<file path="config.mk">
export PLATFORM = asap7
export DESIGN_NAME = alu_simple
export DESIGN_NICKNAME = d
export VERILOG_FILES = /design/src/rtl/alu_pkg.sv /design/src/rtl/alu_shifter.sv /design/src/rtl/alu_simple.sv
export SDC_FILE = /design/constraint.sdc
export NUM_CORES = 2
export LEC_CHECK = 0
export ABC_AREA = 0
export BUFFER_PORTS_ARGS = -buffer_cell BUFx2_ASAP7_75t_R
export CAP_MARGIN = 20
export CORE_MARGIN = 1.5
export CORE_UTILIZATION = 61
export CORNER = TC
export DETAILED_ROUTE_END_ITERATION = 8
export PLACE_DENSITY = 0.81
export SLEW_MARGIN = 20
export SYNTH_ARGS = -nofsm -noshare
export SYNTH_HDL_FRONTEND = slang
export SYNTH_SLANG_ARGS = --single-unit
</file>
<file path="constraint.sdc">
# times in ps, capacitances in fF
create_clock -name clk -period 5070 [get_ports clk]
set_input_delay 507 -clock clk [delete_from_list [all_inputs] [get_ports clk]]
set_output_delay 507 -clock clk [all_outputs]
set_load 0.5 [all_outputs]
</file>
<file path="src/rtl/alu_pkg.sv">
// Shared constants and helpers for the simple CPU ALU.
package alu_pkg;

   localparam logic [3:0] OP_ADD  = 4'd0;
   localparam logic [3:0] OP_SUB  = 4'd1;
   localparam logic [3:0] OP_MUL  = 4'd2;
   localparam logic [3:0] OP_OR   = 4'd3;
   localparam logic [3:0] OP_AND  = 4'd4;
   localparam logic [3:0] OP_XOR  = 4'd5;
   localparam logic [3:0] OP_MOVI = 4'd6;
   localparam logic [3:0] OP_MOV  = 4'd7;

   localparam logic [2:0] SH_NONE = 3'b000;
   localparam logic [2:0] SH_LSR  = 3'b001;
   localparam logic [2:0] SH_LSL  = 3'b010;
   localparam logic [2:0] SH_ROR  = 3'b011;
   localparam logic [2:0] SH_ASR  = 3'b100;

   localparam int FLAG_N = 3;
   localparam int FLAG_Z = 2;
   localparam int FLAG_C = 1;
   localparam int FLAG_V = 0;

   // Signed overflow from the sign bits of the two operands and the result.
   // For subtraction, pass the inverted sign of the subtrahend.
   function automatic logic add_overflow(input logic a_msb, input logic b_msb,
                                         input logic r_msb);
      return (a_msb == b_msb) && (r_msb != a_msb);
   endfunction

endpackage

</file>
<file path="src/rtl/alu_shifter.sv">
// Combinational barrel shifter/rotator applied to operand 2 ahead of the ALU.
// Carry out is the last bit shifted or rotated out; a zero amount or a
// pass-through code forwards carry_in untouched.
module alu_shifter #(
   parameter int WIDTH = 32
) (
   input  logic [WIDTH-1:0] In2,
   input  logic [2:0]       SR_Cont,
   input  logic [4:0]       SR_Bit,
   input  logic             carry_in,
   output logic [WIDTH-1:0] sh_out,
   output logic             sh_carry
);
   import alu_pkg::*;

   logic [4:0] amt_m1;
   logic [5:0] lsl_idx;

   // Select shift/rotate result and the bit that fell off the end.
   always_comb begin
      amt_m1   = SR_Bit - 5'd1;
      lsl_idx  = 6'(WIDTH) - {1'b0, SR_Bit};
      sh_out   = In2;
      sh_carry = carry_in;
      if (SR_Bit != 5'd0) begin
         case (SR_Cont)
            SH_LSR: begin
               sh_out   = In2 >> SR_Bit;
               sh_carry = In2[amt_m1];
            end
            SH_LSL: begin
               sh_out   = In2 << SR_Bit;
               sh_carry = In2[lsl_idx[4:0]];
            end
            SH_ROR: begin
               sh_out   = (In2 >> SR_Bit) | (In2 << lsl_idx);
               sh_carry = In2[amt_m1];
            end
            SH_ASR: begin
               sh_out   = WIDTH'($signed(In2) >>> SR_Bit);
               sh_carry = In2[amt_m1];
            end
            default: ;
         endcase
      end
   end

endmodule

</file>
<file path="src/rtl/alu_simple.sv">
// 32-bit integer ALU: shifted operand 2, arithmetic/logic/move select,
// registered result and optionally updated NZCV flags. One cycle latency.
module alu_simple #(
   parameter int WIDTH     = 32,
   parameter int IMM_WIDTH = 16
) (
   input  logic                 clk,
   input  logic                 rst,
   input  logic [WIDTH-1:0]     In1,
   input  logic [WIDTH-1:0]     In2,
   input  logic [IMM_WIDTH-1:0] Immediate,
   input  logic [3:0]           Opcode,
   input  logic [2:0]           SR_Cont,
   input  logic [4:0]           SR_Bit,
   input  logic                 S,
   output logic [WIDTH-1:0]     Out,
   output logic [3:0]           Flags
);
   import alu_pkg::*;

   logic [WIDTH-1:0] sh;
   logic             sh_carry;
   logic [WIDTH:0]   sum;
   logic [WIDTH:0]   diff;
   logic [WIDTH-1:0] result;
   logic             c_new;
   logic             v_new;
   logic [3:0]       flags_next;
   logic             flag_en;

   alu_shifter #(.WIDTH(WIDTH)) u_shifter (
      .In2      (In2),
      .SR_Cont  (SR_Cont),
      .SR_Bit   (SR_Bit),
      .carry_in (Flags[FLAG_C]),
      .sh_out   (sh),
      .sh_carry (sh_carry)
   );

   // Operation select and next flag values; C and V hold unless the op defines them.
   always_comb begin
      sum    = {1'b0, In1} + {1'b0, sh};
      diff   = {1'b0, In1} - {1'b0, sh};
      result = '0;
      c_new  = Flags[FLAG_C];
      v_new  = Flags[FLAG_V];
      case (Opcode)
         OP_ADD: begin
            result = sum[WIDTH-1:0];
            c_new  = sum[WIDTH];
            v_new  = add_overflow(In1[WIDTH-1], sh[WIDTH-1], sum[WIDTH-1]);
         end
         OP_SUB: begin
            result = diff[WIDTH-1:0];
            c_new  = ~diff[WIDTH];
            v_new  = add_overflow(In1[WIDTH-1], ~sh[WIDTH-1], diff[WIDTH-1]);
         end
         OP_MUL:  result = In1 * sh;
         OP_OR: begin
            result = In1 | sh;
            c_new  = sh_carry;
         end
         OP_AND: begin
            result = In1 & sh;
            c_new  = sh_carry;
         end
         OP_XOR: begin
            result = In1 ^ sh;
            c_new  = sh_carry;
         end
         OP_MOVI: result = {{(WIDTH-IMM_WIDTH){1'b0}}, Immediate};
         OP_MOV:  result = In1;
         default: result = '0;
      endcase
      flags_next = {result[WIDTH-1], (result == '0), c_new, v_new};
      flag_en    = S && (Opcode[3] == 1'b0);
   end

   // Result register every cycle; flags only when enabled by S on a defined opcode.
   always_ff @(posedge clk or posedge rst) begin
      if (rst) begin
         Out   <= '0;
         Flags <= '0;
      end else begin
         Out <= result;
         if (flag_en) Flags <= flags_next;
      end
   end

endmodule

</file>
==> reports/metrics.csv <==
stage;metric;value;unit
run_status;status;finished clean;
place;Buffers on Ports;130;
cells_and_area;Area Growth Syn to Fin;-0.507;%
global_routing;all-layer global routing usage;17.7;%
floorplan;die area;912;sq um
cts;TritonCTS clock tree;done;
logic_synthesis;largest cells by area after synthesis;FAx1 18%, AND2x2 10%, INVx1 7.8%, XNOR2x2 7.4%, NAND2x1 4.2%;
logic_synthesis;asr flop ratio synth;100;%
cts;post-CTS sizing;0;
setup_path;CP dominant cell by count;MAJx2;
detailed_routing;DRC;0;
global_routing;global-route wire length before repair;19900;microns
job;maxcap violations;0;
timing;Final min period;2361;ps
setup_path;CP max stage delay;107;ps
floorplan;Initial Util;61.5;%
logic_synthesis;synth unique cells;56;
cells_and_area;commonest non-fill, non-tap cell in the layout;INVx1;
place;detailed placement HPWL;10600;microns
timing;setup TNS;0;ps
logic_synthesis;Syn Std Cell Area;451;sq um
logic_synthesis;register area share after synthesis;3.02;%
timing;Worst Skew;0;ps
setup_path;slowest stage cell, crit path;BUFx3;
cells_and_area;Final #Nets;4619;
detailed_routing;Post-DRT Antenna Nets;0;
timing;Final Slew Violations;0;
floorplan;IO Count;131;
detailed_routing;final WL;13700;microns
global_routing;pin count of the biggest net entering global routing;95;
timing;Worst-Margin Slew;257;ps
setup_path;crit path launch type;primary input;
setup_path;Worst Setup Path Type;primary input to register;
timing;RSZ-0062 raised after global routing;no;
detailed_routing;via density per instance;8.96;
detailed_routing;drt pass-1 iters;5;
cts;clk buf depth;2;
logic_synthesis;Syn. warnings;1;
detailed_routing;DR iter-0 viols;1312;
logic_synthesis;Synth area leader;FAx1;
cts;clock root buffer;BUFx8;
logic_synthesis;syn avg cell area;0.107;sq um
setup_path;worst-path maximum fanout;94;
cts;worst skew pair latency;55;ps
timing;Achievable Freq;424;MHz
cts;post-CTS setup buffers;0;
floorplan;Die Width;30.2;microns
hold_path;Min-Delay Path Class;register to register;
timing;Final Setup Violations;0;
floorplan;die span in y;30.2;microns
global_routing;grt ovf;0;
detailed_routing;vias;39200;
timing;fin crit share;46.6;%
setup_path;Worst Path Arrival;2397;ps
cts;htree depth;2;
cts;hold_buf cts;0;
logic_synthesis;top_reg_cell synth;DFFASRHQNx1;
cells_and_area;number of diodes;0;
cts;clock sinks;36;
cts;CTS Buf Count;5;
setup_path;Worst Path Required;5106;ps
logic_synthesis;Synth top area share;18.1;%
cells_and_area;share of cells above drive strength 1;37.8;%
floorplan;# rows;100;
detailed_routing;Routed WL per cell;3.14;microns
cells_and_area;commonest non-fill, non-tap cells in the layout;806 x INVx1, 532 x AND2x2, 401 x FAx1;
logic_synthesis;register bit total from synthesis;36;
global_routing;number of global-route vias before repair;34100;
floorplan;Core Area;733;sq um
place;gpl congestion;0.716;
timing;Hold Vio Cnt, Final;0;
timing;Slew HR;19.8;%
cts;Clock transition at path regs;21;ps
logic_synthesis;Mapped Cells;4223;
setup_path;Crit. End Element;register;
==> sequential cells by signal (all words and copies together), names as in the netlist <==
signal  cells
Flags       4
Out        32
==> cells in the mapped netlist, drive strengths merged (57+ instances only) <==
cell	n
OR3	150
OA21	162
BUF	299
OA211	152
AOI21	63
AO221	57
NAND2	221
FA	401
AO22	62
INV	813
AO21	218
XOR2	76
XNOR2	212
MAJ	67
AND3	94
AND2	534
OR2	87
NOR2	148
==> worst paths after layout <==
kind                                 from  endpoint  slack (ps)  depth (start not counted)
worst max-delay path            SR_Bit[0]  Flags[3]        2709                         47
worst min-delay path             Flags[0]  Flags[0]          58                          1
worst max register to register   Flags[3]  Flags[3]        4944                          3
worst min register to register   Flags[0]  Flags[0]          58                          1
max in group asynchronous             rst   Out[10]        4538                          3
min in group asynchronous             rst   Out[28]         489                          3
==> kinds of logic (layout without fill, tap and decap cells) <==
logic type | after synthesis | in the layout | synth area share, %
compound gates | 980 | 980 | 26.5
simple gates | 1338 | 1338 | 26.8
other cells | 1 | 36 | 0.00969
flops | 36 | 36 | 3.02
xor+xnor | 288 | 288 | 10.2
buf+inv | 1112 | 978 | 13.3
fa+ha+maj | 468 | 468 | 20.1
==> per-stage QoR <==
step,hold slack [ps],worst slack (ps),area (sq um),util [%],instances
after floorplan,56.2,3063,453,-,4258
after global placement,58.3,2735,447,61.0,4366
after detailed placement,58.5,2702,447,61.0,4366
after CTS,58.2,2767,449,61.2,4374
after global routing,58.8,2679,449,61.2,4375
final,58.0,2709,449,61.2,4375
==> layer usage <==
| layer | vias up | track usage [%] | routed length [microns] |
|---|---|---|---|
| M3 | 4906 | 35.5 | 6480 |
| M4 | 596 | 8.36 | 3040 |
| M1 | 12700 | - | - |
| M2 | 20900 | 38.2 | 3490 |
| M7 | - | 0 | 0 |
| M6 | 0 | 0.242 | 87 |
| M5 | 65 | 4.44 | 625 |
==> cell type report <==
type                       count  area (sq um)
sequential                    36          13.6
clock buffer                   7          1.25
timing repair buffer         157          11.9
tap                          251          7.32
multi-input combinational   3074           377
inverter                     813          35.7
clock inverter                 1         0.117
fill                        4117           284
tie                           36          1.57
==> worst max-delay path, delay by kind of cell <==
| kind | cells | cell delay (ps) |
|---|---|---|
| buffers and inverters | 7 | 306 |
| AOI/OAI and AO/OA | 12 | 473 |
| xor gates and xnor gates | 3 | 96 |
| and+or+nand+nor | 13 | 417 |
| adders and majority gates | 12 | 499 |
Power is left out: the tool's default activity adds up to more than one toggle a clock period on the data nets, which glitch-free logic cannot reach.
